### config.mk
export PLATFORM = asap7
export DESIGN_NAME = cart_bus_sampler
export DESIGN_NICKNAME = d
export VERILOG_FILES = /design/src/rtl/cart_bus_sampler.sv
export SDC_FILE = /design/constraint.sdc
export NUM_CORES = 1
export LEC_CHECK = 0
export ABC_CLOCK_PERIOD_IN_PS = 580
export BUFFER_PORTS_ARGS = -buffer_cell BUFx2_ASAP7_75t_R
export CAP_MARGIN = 20
export CORE_ASPECT_RATIO = 0.7
export CORE_UTILIZATION = 25
export CORNER = BC
export DETAILED_ROUTE_END_ITERATION = 7
export GPL_TIMING_DRIVEN = 0
export PLACE_DENSITY_LB_ADDON = 0.3
export SLEW_MARGIN = 20
export SYNTH_ARGS = -nofsm -noshare
export SYNTH_HDL_FRONTEND = slang
export SYNTH_SLANG_ARGS = --single-unit
### constraint.sdc
# times in ps, capacitances in fF
create_clock -name SClk -period 580 [get_ports SClk]
set_input_delay 0 -clock SClk [delete_from_list [all_inputs] [get_ports SClk]]
set_output_delay 0 -clock SClk [all_outputs]
set_load 2 [all_outputs]
### src/rtl/cart_bus_sampler.sv
// cart_bus_sampler: brings the asynchronous cartridge bus (select, read strobe,
// address) into the SClk domain, qualifies each console read cycle and emits
// exactly one registered AddrValid pulse per accepted read with the latched
// address split into AddrLo (A7..A0) and AddrHi (A19..A16).
module cart_bus_sampler #(
  parameter int SYNC_STAGES = 2,
  parameter int MIN_LOW     = 2,
  parameter int CNT_W       = 8
) (
  input  logic             SClk,
  input  logic             Reset,
  input  logic             nSel,
  input  logic             nOE,
  input  logic [19:0]      AddrIn,
  output logic [7:0]       AddrLo,
  output logic [3:0]       AddrHi,
  output logic             AddrValid,
  output logic             CycleActive,
  output logic [CNT_W-1:0] ReadCount,
  output logic [CNT_W-1:0] GlitchCount
);

  localparam int LOW_W   = (MIN_LOW < 2) ? 1 : $clog2(MIN_LOW + 1);
  localparam int FLUSH_W = $clog2(SYNC_STAGES + 1);

  typedef enum logic [2:0] {
    ST_RELEASE,
    ST_IDLE,
    ST_QUALIFY,
    ST_ACCEPT,
    ST_HOLD
  } state_t;

  // ---------------------------------------------------------------------------
  // Synchronisers: one flop per stage per signal, reset to the inactive bus.
  // ---------------------------------------------------------------------------
  genvar gi;
  generate
    for (gi = 0; gi < SYNC_STAGES; gi++) begin : g_sync
      logic        sel_reg;
      logic        oe_reg;
      logic [19:0] addr_reg;
      if (gi == 0) begin : g_first
        // First stage samples the raw asynchronous pins.
        always_ff @(posedge SClk) begin
          if (Reset) begin
            sel_reg  <= 1'b1;
            oe_reg   <= 1'b1;
            addr_reg <= '0;
          end else begin
            sel_reg  <= nSel;
            oe_reg   <= nOE;
            addr_reg <= AddrIn;
          end
        end
      end else begin : g_next
        // Later stages shift the previous stage along the chain.
        always_ff @(posedge SClk) begin
          if (Reset) begin
            sel_reg  <= 1'b1;
            oe_reg   <= 1'b1;
            addr_reg <= '0;
          end else begin
            sel_reg  <= g_sync[gi-1].sel_reg;
            oe_reg   <= g_sync[gi-1].oe_reg;
            addr_reg <= g_sync[gi-1].addr_reg;
          end
        end
      end
    end
  endgenerate

  logic        sel_s;
  logic        oe_s;
  logic [19:0] addr_s;
  logic        rd;

  assign sel_s  = g_sync[SYNC_STAGES-1].sel_reg;
  assign oe_s   = g_sync[SYNC_STAGES-1].oe_reg;
  assign addr_s = g_sync[SYNC_STAGES-1].addr_reg;
  assign rd     = ~sel_s & ~oe_s;

  // ---------------------------------------------------------------------------
  // State and datapath registers
  // ---------------------------------------------------------------------------
  state_t             state_reg,   state_next;
  logic [LOW_W-1:0]   low_cnt_reg, low_cnt_next;
  logic [FLUSH_W-1:0] flush_reg,   flush_next;
  logic [19:0]        cand_reg,    cand_next;
  logic [7:0]         addr_lo_reg, addr_lo_next;
  logic [3:0]         addr_hi_reg, addr_hi_next;
  logic               valid_reg,   valid_next;
  logic               active_reg,  active_next;
  logic [CNT_W-1:0]   read_cnt_reg,   read_cnt_next;
  logic [CNT_W-1:0]   glitch_cnt_reg, glitch_cnt_next;

  logic               do_accept;
  logic [19:0]        accept_addr;

  // Next-state and output logic. Outputs are computed on the transition into
  // ACCEPT so that AddrValid is high during the ACCEPT cycle itself.
  always_comb begin
    state_next      = state_reg;
    low_cnt_next    = low_cnt_reg;
    flush_next      = flush_reg;
    cand_next       = cand_reg;
    addr_lo_next    = addr_lo_reg;
    addr_hi_next    = addr_hi_reg;
    valid_next      = 1'b0;
    active_next     = active_reg;
    read_cnt_next   = read_cnt_reg;
    glitch_cnt_next = glitch_cnt_reg;
    do_accept       = 1'b0;
    accept_addr     = cand_reg;

    case (state_reg)
      ST_RELEASE: begin
        // The synchronisers come out of reset showing an idle bus, so their
        // output is only trusted once the chain holds post-reset samples.
        // Without this, a strobe held low across Reset would be accepted.
        if (flush_reg != FLUSH_W'(SYNC_STAGES)) begin
          flush_next = flush_reg + 1'b1;
        end else if (!rd) begin
          state_next = ST_IDLE;
        end
      end

      ST_IDLE: begin
        if (rd) begin
          if (MIN_LOW <= 1) begin
            do_accept   = 1'b1;
            accept_addr = addr_s;
          end else begin
            low_cnt_next = LOW_W'(1);
            cand_next    = addr_s;
            state_next   = ST_QUALIFY;
          end
        end
      end

      ST_QUALIFY: begin
        if (!rd) begin
          if (glitch_cnt_reg != '1) begin
            glitch_cnt_next = glitch_cnt_reg + 1'b1;
          end
          state_next = ST_IDLE;
        end else if (addr_s != cand_reg) begin
          // Address still settling: restart qualification, not a glitch.
          cand_next    = addr_s;
          low_cnt_next = LOW_W'(1);
        end else if (int'(low_cnt_reg) + 1 >= MIN_LOW) begin
          // This cycle is the MIN_LOW-th stable low cycle.
          do_accept   = 1'b1;
          accept_addr = cand_reg;
        end else begin
          low_cnt_next = low_cnt_reg + 1'b1;
        end
      end

      ST_ACCEPT: begin
        state_next = ST_HOLD;
      end

      ST_HOLD: begin
        // Address changes are ignored here: one strobe per read cycle.
        if (!rd) begin
          active_next = 1'b0;
          state_next  = ST_IDLE;
        end
      end

      default: begin
        state_next = ST_RELEASE;
      end
    endcase

    if (do_accept) begin
      addr_lo_next = accept_addr[7:0];
      addr_hi_next = accept_addr[19:16];
      valid_next   = 1'b1;
      active_next  = 1'b1;
      if (read_cnt_reg != '1) begin
        read_cnt_next = read_cnt_reg + 1'b1;
      end
      state_next = ST_ACCEPT;
    end
  end

  // State register and registered outputs; Reset wins over any bus activity.
  always_ff @(posedge SClk) begin
    if (Reset) begin
      state_reg      <= ST_RELEASE;
      low_cnt_reg    <= '0;
      flush_reg      <= '0;
      cand_reg       <= '0;
      addr_lo_reg    <= '0;
      addr_hi_reg    <= '0;
      valid_reg      <= 1'b0;
      active_reg     <= 1'b0;
      read_cnt_reg   <= '0;
      glitch_cnt_reg <= '0;
    end else begin
      state_reg      <= state_next;
      low_cnt_reg    <= low_cnt_next;
      flush_reg      <= flush_next;
      cand_reg       <= cand_next;
      addr_lo_reg    <= addr_lo_next;
      addr_hi_reg    <= addr_hi_next;
      valid_reg      <= valid_next;
      active_reg     <= active_next;
      read_cnt_reg   <= read_cnt_next;
      glitch_cnt_reg <= glitch_cnt_next;
    end
  end

  assign AddrLo      = addr_lo_reg;
  assign AddrHi      = addr_hi_reg;
  assign AddrValid   = valid_reg;
  assign CycleActive = active_reg;
  assign ReadCount   = read_cnt_reg;
  assign GlitchCount = glitch_cnt_reg;

endmodule

==> results of run 1 <==
## report_power, final
part / internal (W) / switching (W) / leakage, nW
Clock: 0.0000996 / 0.0000932 / 2.10
Sequential: 0.000304 / 0.0000252 / 16.4
Combinational: 0.000111 / 0.0000801 / 27.7
## layer usage
layer  wire (µm)  vias up
M5            32        0
M1             -     1622
M2           522     1998
M7             0        -
M4            90       35
M6             0        0
M3           438      147
## kinds of logic after synthesis
family                 Yosys count
XOR/XNOR                        23
flip-flops                     101
AO/OA/AOI/OAI                   87
AND/OR/NAND/NOR                121
buffers and inverters           64
## metrics by stage
stage / instance area, µm² / total power, W / util, % / setup slack [ps] / hold WS [ps]
6_report: 74.46 / 0.0007135 / 32.15 / 342.2 / 6.254
5_1_grt: 74.46 / 0.0007351 / 32.15 / 335.5 / 4.708
4_1_cts: 74.46 / 0.0007171 / 32.15 / 342.9 / 5.382
3_5_place_dp: 65.23 / 0.0005181 / 28.16 / 338.5 / 13.92
3_3_place_gp: 65.23 / 0.0005160 / 28.16 / 339.8 / 14.06
2_1_floorplan: 58.70 / 0.0004969 / - / 354.0 / 2.153
## what timing repair did
item	CTS	global route
endpoints found under the setup margin	0	0
hold buffers	91	0
hold endpoints to repair	70	0
## synthesized netlist by cell type (all sizes together)
cell    number  area (µm²)
INV         41       1.793
NAND2       18       1.633
AND5         2      0.2333
AOI211      21       3.674
BUF         23       1.881
OA21        27       2.756
NOR3         2      0.3208
DFFHQN     101       29.45
OR4          8      0.8311
OR3         16       1.400
OR5          2      0.2333
OA211       19       2.216
OAI21       10       1.166
AOI21        4      0.4666
XNOR2        9       1.443
NOR2        29       2.537
AND4         3      0.3062
AND2        26       2.274
OR2          7      0.6124
AO21         6      0.5249
AND3         8      0.6998
XOR2        14       2.245
## worst max-delay path, cell delays in order, from the launching register on
cell      delay (ps)
DFFHQNx1          50
XOR2x2            25
OR5x1             31
OR4x2             39
NOR3x1            29
BUFx4f            26
NAND2x1            8
OA211x2           25
## final cells by class
type                            instances  area (µm²)
Timing Repair Buffer                  143       10.42
Multi-Input combinational cell        231       25.57
Clock inverter                          4      0.5686
Fill cell                            1063       157.2
Inverter                               41       1.793
Buffer                                 23       1.881
Clock buffer                           12       2.027
Tap cell                               94       2.741
Sequential cell                       101       29.45
## layout by cell type (no fill, tap or decap), types with 3 or more instances in the layout
cell type / netlist / layout
AO21x1: 6 / 6
AND3x1: 8 / 8
DFFHQNx1: 101 / 101
BUFx4: 0 / 9
XOR2x2: 14 / 14
OAI21x1: 10 / 10
NAND2x1: 17 / 17
NOR2x1: 29 / 29
AOI211x1: 21 / 21
AND4x1: 3 / 3
INVx1: 41 / 41
OA211x2: 19 / 19
OA21x2: 27 / 27
XNOR2x2: 9 / 9
AOI21x1: 4 / 4
BUFx2: 19 / 162
OR3x1: 16 / 16
OR2x2: 7 / 7
OR4x1: 7 / 7
AND2x2: 26 / 26
## worst paths after layout
path | end | slack, ps | cells after the start
worst max-delay path | AddrLo[5] | 342 | 7
worst min-delay path | g_sync[0].addr_reg[18] | 6 | 6
worst max register to register | AddrLo[5] | 342 | 7
worst min register to register | addr_s[15] | 31 | 1
==> summary.md, run 1 <==
| Metric | Value |
|---|---|
| Post-synthesis xor/xnor area fraction | `6.284%` |
| Syn_nets | `420` |
| Fin crit share | `41.00%` |
| Min-delay worst type | `in2reg` |
| H-tree Lvls | `3` |
| Largest net degree at the start of global routing | `18` |
| Slew Viols, Final | `0` |
| Vias | `3802` |
| Worst setup SP type | `flip-flop` |
| Longest Clk Path Bufs | `2` |
| CP max FO | `10` |
| Die area | `301.1 µm²` |
| Cell row count | `47` |
| Post-route ant nets | `0` |
| Syn Area/Cell | `0.1482 µm²` |
| Grt M4 use | `2.130%` |
| CTS Buf Count | `9` |
| Leakage power | `46.14 nW` |
| Min-delay src | `AddrIn[18]` |
| RSZ-0062 raised after global routing | `no` |
| DRC viols | `0` |
| HPWL after detailed placement | `839.4 µm` |
| Synth Instances | `396` |
| Crit end category | `flip-flop` |
| FF+latch count, synth | `101` |
| Sinks on Clock Net | `101` |
| Final Wtd Congestion | `0.5240` |
| Placed insts | `542` |
| Clock latency on the worst-skew pair | `50 ps` |
| Total GRT Usage | `4.588%` |
| Post-CTS setup buffer count | `0` |
| PwrDens | `9582 mW/mm²` |
| Number of DRC markers in iteration 0 | `65` |
| Share of layout cells above drive strength 1 | `51.53%` |
| First drt pass iteration count | `3` |
| Gr ovfl total | `0` |
| Simple-gate area share of the yosys netlist | `18.88%` |
| Antenna diode count | `0` |
| F_max | `4.205 GHz` |
| Worst Tran Pin Value | `50.46 ps` |
| I/O pin count | `54` |
| Wire per inst | `1.670 µm` |
| Mapped Area | `58.70 µm²` |
| Setup Skew | `4.053 ps` |
| Routing usage on M3 | `7.683%` |
| Slew headroom | `84.23%` |
| Wirelength, routed | `1.084 mm` |
| Status | `completed` |
| Most used routing layer | `M2` |
| Fin crit period | `237.8 ps` |
| Fin. Hold Viols | `0` |
| Initial core utilization | `25.34%` |
| CORE AREA | `231.6 µm²` |
| Final setup vio count | `0` |
| Post-synthesis compound-gate area fraction | `18.41%` |
| Number of vias per cell | `5.858` |
| Final nets | `574` |
| Reg2reg start | `cand_reg[2]` |
| TritonCTS clock tree | `done` |
| Worst VDD drop | `2041 µV` |
| Area growth syn-to-layout | `26.85%` |
| Main combinational cell family by area after synthesis | `simple AND/OR/NAND/NOR gates` |
| Global Route M2 Usage | `11.52%` |
| Number of max-cap violations | `0` |
| Die height | `14.82 µm` |
| Post-synthesis sequential area ratio | `50.17%` |
| Die width | `20.31 µm` |
| Global-route wire length before repair | `1.747 mm` |
| CP Data Required Time | `630 ps` |
| Setup TNS | `0 ps` |
| Clock Pin Slew Worst Setup and Hold Paths | `23 ps` |
| Post-CTS Resized | `0` |
| Adder-Cell Fraction of Synth Area | `0%` |
| # port buffers | `52` |
| Synth unique cells | `27` |
| Fin cells | `649` |
| Vias in the first global route | `3686` |
| Setup crit start | `cand_reg[2]` |
| Worst EP arrival | `287 ps` |
| Critical path class | `reg2reg` |
| Yosys warnings | `1` |
| Clk root buf | `BUFx4` |
No activity file was read; power rests on OpenSTA's default activity.
==> run 2: changes to the inputs <==
--- a/config.mk
+++ b/config.mk
@@ -5,7 +5,7 @@
 export SDC_FILE = /design/constraint.sdc
 export NUM_CORES = 1
 export LEC_CHECK = 0
-export ABC_CLOCK_PERIOD_IN_PS = 580
+export ABC_CLOCK_PERIOD_IN_PS = 240
 export BUFFER_PORTS_ARGS = -buffer_cell BUFx2_ASAP7_75t_R
 export CAP_MARGIN = 20
 export CORE_ASPECT_RATIO = 0.7
==> constraint.sdc (replaced) <==
# times in ps, capacitances in fF
create_clock -name SClk -period 240 [get_ports SClk]
set_input_delay 0 -clock SClk [delete_from_list [all_inputs] [get_ports SClk]]
set_output_delay 0 -clock SClk [all_outputs]
set_load 2 [all_outputs]
==> run 2 against run 1 <==
- clock-buffer cell count is the same
- global-route usage stayed put
- critical path type unchanged
- highest routed layer unchanged
- largest power group unchanged
- final cell count grew 0.31%
- worst setup slack got worse by 340 ps
- largest cell class unchanged
- clock power increased by 140%
- register-to-register slack got worse by 340 ps
- combinational power grew 150%
- total power up 140%
- first-iteration DRC count decreased by 18%
- die area did not move
==> summary.md, run 2 (synthesis gave the netlist of run 1 again) <==
| Metric | Value |
|---|---|
| PwrDens | `23180 mW/mm² (+140%)` |
| Most common cell after layout, fill and taps aside | `BUFx2` |
| Wirelength, routed | `1.082 mm (-0.18%)` |
| Share of layout cells above drive strength 1 | `51.89% (+0.35 points)` |
| Fin crit period | `234.2 ps (-3.656 ps)` |
| Int Pwr | `0.001249 W (+140%)` |
| Comb pwr share | `27.0% (+0.2 points)` |
| Number of vias per cell | `5.831 (-0.46%)` |
| Crit path max-delay family | `simple AND/OR/NAND/NOR gates` |
| DRC viols | `0 (unchanged)` |
| Slew headroom | `84.24% (about the same)` |
| Antenna diode count | `0 (unchanged)` |
| Post-route ant nets | `0 (unchanged)` |
| Die height | `14.82 µm (unchanged)` |
| Clk root buf | `BUFx4` |
| CP bufs+invs | `1 (unchanged)` |
| Number of DRC markers in iteration 0 | `53 (-18%)` |
| Crit path cell chain | `XOR2x2, OR5x1, OR4x2, NOR3x1, BUFx4f, NAND2x1, OA211x2` |
| CTS Buf Count | `9 (unchanged)` |
| WL M3 | `441 µm (+0.68%)` |
| F_max | `4.270 GHz (+1.6%)` |
| Vias in the first global route | `3686 (unchanged)` |
| Dpl ws | `-1.534 ps (-340.0 ps)` |
| CORE AREA | `231.6 µm² (unchanged)` |
| Wl on M2 | `516 µm (-1.1%)` |
| Global-route wire length before repair | `1.747 mm (unchanged)` |
| Worst EP arrival | `284 ps (-4 ps)` |
| # port buffers | `52 (unchanged)` |
| Final Wtd Congestion | `0.5240 (unchanged)` |
| TritonCTS clock tree | `done` |
| H-tree Lvls | `3 (unchanged)` |
| Switch Pwr | `0.0004812 W (+140%)` |
| Max Used Layer | `M5` |
| Final WS setup | `5.829 ps (-336.3 ps)` |
| Clk pwr share | `26.9% (about the same)` |
| RSZ-0062 raised after global routing | `no` |
| I/O pin count | `54 (unchanged)` |
| Fin crit share | `97.57% (+57 points)` |
| Part of the power in registers | `46.0% (-0.2 points)` |
| Slew Viols, Final | `0 (unchanged)` |
| Status | `completed` |
| Longest Clk Path Bufs | `2 (unchanged)` |
| Most frequent cells in the layout | `BUFx2, DFFHQNx1, INVx1, NOR2x1, OA21x2` |
| Worst Tran Pin Value | `50.42 ps (-0.04312 ps)` |
| Sw frac | `27.81% (about the same)` |
| Die area | `301.1 µm² (unchanged)` |
| Fin. Hold Viols | `0 (unchanged)` |
| First drt pass iteration count | `3 (unchanged)` |
| Cell row count | `47 (unchanged)` |
| Min-delay worst type | `in2reg` |
| Worst VDD drop | `5022 µV (+150%)` |
| Hold Path Cell Cnt | `6 (unchanged)` |
| Clock latency on the worst-skew pair | `50 ps (about the same)` |
| Largest net degree at the start of global routing | `18 (unchanged)` |
| Final nets | `576 (+0.35%)` |
| Die width | `20.31 µm (unchanged)` |
| Wire per inst | `1.662 µm (-0.49%)` |
| Routed wl M4 | `92 µm (+2.2%)` |
| Setup Skew | `3.904 ps (-0.1494 ps)` |
| Area growth syn-to-layout | `27.17%` |
| CP max FO | `10 (unchanged)` |
| Crit path depth | `7 (unchanged)` |
| Leakage power | `46.45 nW (+0.68%)` |
| Crit end category | `flip-flop` |
| Critical path class | `reg2reg` |
| Gr ovfl total | `0 (unchanged)` |
| Slowest cell on crit path | `DFFHQNx1` |
| Final setup vio count | `0 (unchanged)` |
| Critical path's largest stage delay | `46 ps (-4 ps)` |
| Setup TNS | `0 ps (unchanged)` |
| Clock Pin Slew Worst Setup and Hold Paths | `23 ps (about the same)` |
| Worst setup SP type | `flip-flop` |
| R2R cell count | `7 (unchanged)` |
| HPWL after detailed placement | `839.4 µm (unchanged)` |
| Sinks on Clock Net | `101 (unchanged)` |
| Number of max-cap violations | `0 (unchanged)` |
| Vias | `3796 (-0.16%)` |
| CP Data Required Time | `289 ps (-340 ps)` |
| Initial core utilization | `25.34% (unchanged)` |
| Total GRT Usage | `4.588% (unchanged)` |
run 2: cell types whose count changed in the layout (fill, tap and decap cells not counted), sizes merged:
| cell | change |
|---|---|
| BUF | +2 |
run 2: cell type report:
| type | count | area (µm²) |
|---|---|---|
| Buffer | 23 | 1.881 |
| Clock buffer | 12 | 2.027 |
| Clock inverter | 4 | 0.5686 |
| Fill cell | 1065 | 157.0 |
| Inverter | 41 | 1.793 |
| Multi-Input combinational cell | 231 | 25.57 |
| Sequential cell | 101 | 29.47 |
| Tap cell | 94 | 2.741 |
| Timing Repair Buffer | 145 | 10.60 |
run 2: repair_timing:
item | CTS | global route
resized for setup | 0 | 1
hold buffers | 91 | 0
endpoints found under the setup margin | 0 | 11
hold endpoints to repair | 70 | 0
setup buffers | 0 | 2
run 2: power by group through the flow:
stage | sequential [W] | combinational, W | clock, W
after floorplan | 0.000814 | 0.000386 | 0
after global placement | 0.000822 | 0.000425 | 0
after detailed placement | 0.000824 | 0.000428 | 0
after CTS | 0.000797 | 0.000462 | 0.000474
after global routing | 0.000801 | 0.000490 | 0.000492
final | 0.000796 | 0.000468 | 0.000466
run 2: worst min-delay path, stage by stage:
cell and delay (ps):
BUFx2 10, BUFx2 12, BUFx2 12, BUFx2 12
AND2x2 12, BUFx2 12
run 2: worst paths after layout:
kind	endpoint	from	slack (ps)
setup / recovery	AddrLo[5]	cand_reg[7]	6
hold / removal	g_sync[0].addr_reg[18]	AddrIn[18]	6
setup reg to reg	AddrLo[5]	cand_reg[7]	6
hold reg to reg	addr_s[15]	g_sync[0].addr_reg[15]	31
run 2: metal layers:
metal	vias to the layer above	track usage [%]
M1	1626	-
M2	1983	11.52
M3	151	7.683
M4	36	2.130
M5	0	1.331
M6	0	0
M7	-	0
run 2: through the flow:
| stage | power [W] | hold WS [ps] | instances | utilization [%] | cell area [µm²] |
|---|---|---|---|---|---|
| 2_1_floorplan | 0.001201 | 2.153 | 396 | - | 58.70 |
| 3_3_place_gp | 0.001247 | 14.06 | 542 | 28.16 | 65.23 |
| 3_5_place_dp | 0.001252 | 13.92 | 542 | 28.16 | 65.23 |
| 4_1_cts | 0.001733 | 5.382 | 649 | 32.15 | 74.46 |
| 5_1_grt | 0.001783 | 4.708 | 651 | 32.23 | 74.65 |
| 6_report | 0.001731 | 6.421 | 651 | 32.23 | 74.65 |
==> run 3: changes to the inputs <==
--- a/config.mk
+++ b/config.mk
@@ -9,11 +9,11 @@
 export BUFFER_PORTS_ARGS = -buffer_cell BUFx2_ASAP7_75t_R
 export CAP_MARGIN = 20
 export CORE_ASPECT_RATIO = 0.7
-export CORE_UTILIZATION = 25
+export CORE_UTILIZATION = 58
 export CORNER = BC
 export DETAILED_ROUTE_END_ITERATION = 7
-export GPL_TIMING_DRIVEN = 0
-export PLACE_DENSITY_LB_ADDON = 0.3
+export GPL_TIMING_DRIVEN = 1
+export PLACE_DENSITY = 0.88
 export SLEW_MARGIN = 20
 export SYNTH_ARGS = -nofsm -noshare
 export SYNTH_HDL_FRONTEND = slang
==> run 3 against run 2 <==
- via count rose by 4.2%
- utilization rose by 45 points
- critical path depth fell by 1
- clock-buffer cell count fell by 1
- combinational power rose by 8.1%
- non-clock buffer count rose by 5
- clock power barely moved
- final cell count fell by 4.5%
- sequential power fell by 1%
==> summary.md, run 3 (synthesis gave the netlist of run 1 again) <==
| Metric | Value |
|---|---|
| HPWL after detailed placement | `673 µm (-20%)` |
| Worst hold path endpoint | `g_sync[0].addr_reg[2]` |
| Post-route ant nets | `0 (unchanged)` |
| Hold Path Cell Cnt | `6 (unchanged)` |
| Die width | `14.02 µm (-31%)` |
| Die height | `10.42 µm (-30%)` |
| TritonCTS clock tree | `done` |
| PwrDens | `23560 mW/mm² (+1.6%)` |
| Critical path class | `reg2reg` |
| RSZ-0062 raised after global routing | `no` |
| Leakage power | `48.00 nW (+3.3%)` |
| CP max FO | `6 (-4)` |
| Cell row count | `30 (-36%)` |
| CP Data Required Time | `277 ps (-13 ps)` |
| I/O pin count | `54 (unchanged)` |
| H-tree Lvls | `3 (unchanged)` |
| Number of DRC markers in iteration 0 | `63 (+19%)` |
| Vias | `3955 (+4.2%)` |
| Global-route wire length before repair | `1.729 mm (-1.0%)` |
| CTS Buf Count | `9 (unchanged)` |
| Clock latency on the worst-skew pair | `52 ps (+2 ps)` |
| Final nets | `581 (+0.87%)` |
| # port buffers | `53 (+1.9%)` |
| Clk root buf | `BUFx4` |
| Slew headroom | `72.03% (-12 points)` |
| Wirelength, routed | `1.042 mm (-3.7%)` |
| Fin crit share | `99.05% (+1.5 points)` |
| Most frequent cells in the layout | `BUFx2, DFFHQNx1, INVx1, NOR2x1` |
| Initial core utilization | `60.45% (+35 points)` |
| Setup Skew | `5.196 ps (+1.292 ps)` |
| Min-delay worst type | `in2reg` |
| Sinks on Clock Net | `101 (unchanged)` |
| Number of max-cap violations | `0 (unchanged)` |
| Wire per inst | `1.675 µm (+0.79%)` |
| Largest net degree at the start of global routing | `52 (+34)` |
| Vias in the first global route | `3896 (+5.7%)` |
| Antenna diode count | `0 (unchanged)` |
| First drt pass iteration count | `3 (unchanged)` |
| Reg2reg start | `addr_s[13]` |
| Gr ovfl total | `0 (unchanged)` |
| Status | `completed` |
| Crit end category | `flip-flop` |
| Slew Viols, Final | `0 (unchanged)` |
| Worst setup SP type | `flip-flop` |
| F_max | `4.207 GHz (-1.5%)` |
| Fin crit period | `237.7 ps (+3.537 ps)` |
| Final setup vio count | `0 (unchanged)` |
| Number of vias per cell | `6.359 (+9.0%)` |
| DRC viols | `0 (unchanged)` |
| Fin util | `76.97% (+45 points)` |
| Most common cell after layout, fill and taps aside | `BUFx2` |
| Min-delay src | `AddrIn[2]` |
| R2R Path End | `ReadCount[7]` |
| Share of layout cells above drive strength 1 | `52.31% (+0.43 points)` |
| Final Power | `0.001761 W (+1.8%)` |
| R2r setup slk | `2 ps (-4 ps)` |
| CORE AREA | `97.10 µm² (-58%)` |
| Setup TNS | `0 ps (unchanged)` |
| Worst EP arrival | `274 ps (-9 ps)` |
| Die area | `146.1 µm² (-51%)` |
| Clock Pin Slew Worst Setup and Hold Paths | `25 ps (+2 ps)` |
| Longest Clk Path Bufs | `2 (unchanged)` |
| Total GRT Usage | `9.146% (+4.6 points)` |
| Worst VDD drop | `6659 µV (+33%)` |
| Fin. Hold Viols | `0 (unchanged)` |
| R2R cell count | `6 (-1)` |
| Final Wtd Congestion | `0.5365 (+2.4%)` |
| Worst Tran Pin Value | `89.50 ps (+39.07 ps)` |
| Area growth syn-to-layout | `27.32%` |
==> run 3: layer usage <==
layer,wire (µm),track usage [%]
M5,30,2.862
M4,93,3.415
M7,0,0
M6,0,0
M2,406,19.68
M3,511,18.66
==> run 3: timing repair <==
action,4_1_cts,5_1_grt
pin swaps,0,1
setup buffers,0,5
resized for setup,1,0
endpoints found under the hold margin,74,0
endpoints found under the setup margin,2,2
hold buffers,91,0
==> run 3: power by group <==
part | internal, W | switching [W] | total (W)
sequential | 0.000736 | 0.0000512 | 0.000787
combinational | 0.000293 | 0.000213 | 0.000506
clock | 0.000224 | 0.000245 | 0.000468
total | 0.00125 | 0.000509 | 0.00176
==> run 3: cell type report <==
type,count,area (µm²)
flip-flops and latches,101,29.45
multi-input cells,231,25.59
fillers,435,22.37
repair buffers,173,13.15
clock buffers,11,1.793
inverters,41,1.793
well taps,60,1.750
clock inverters,5,1.210
==> run 3: worst max path at each step <==
stage	start	endpoint	slack, ps
detailed placement	addr_s[13]	ReadCount[2]	1
global route	cand_reg[13]	ReadCount[4]	0.2
finish	addr_s[13]	ReadCount[7]	2
floorplan	cand_reg[7]	AddrHi[3]	14
CTS	addr_s[13]	ReadCount[0]	4
global placement	addr_s[13]	ReadCount[2]	5
==> run 3: metrics by stage <==
stage | worst slack [ps] | hold WS, ps | cell area (µm²) | std cells
floorplan | 13.99 | 2.153 | 58.70 | 396
global placement | 4.690 | 13.79 | 64.65 | 510
detailed placement | 1.355 | 13.81 | 64.65 | 510
CTS | 3.661 | 4.023 | 74.30 | 617
global route | 0.2289 | 4.046 | 74.74 | 622
finish | 2.292 | 4.943 | 74.74 | 622
==> run 3: worst max-delay path, cell delays in order, from the launching register on <==
cell	delay (ps)
DFFHQNx1	45
XOR2x2	24
OR5x1	34
OR4x2	39
OR3x1	41
OR3x1	29
AOI21x1	10
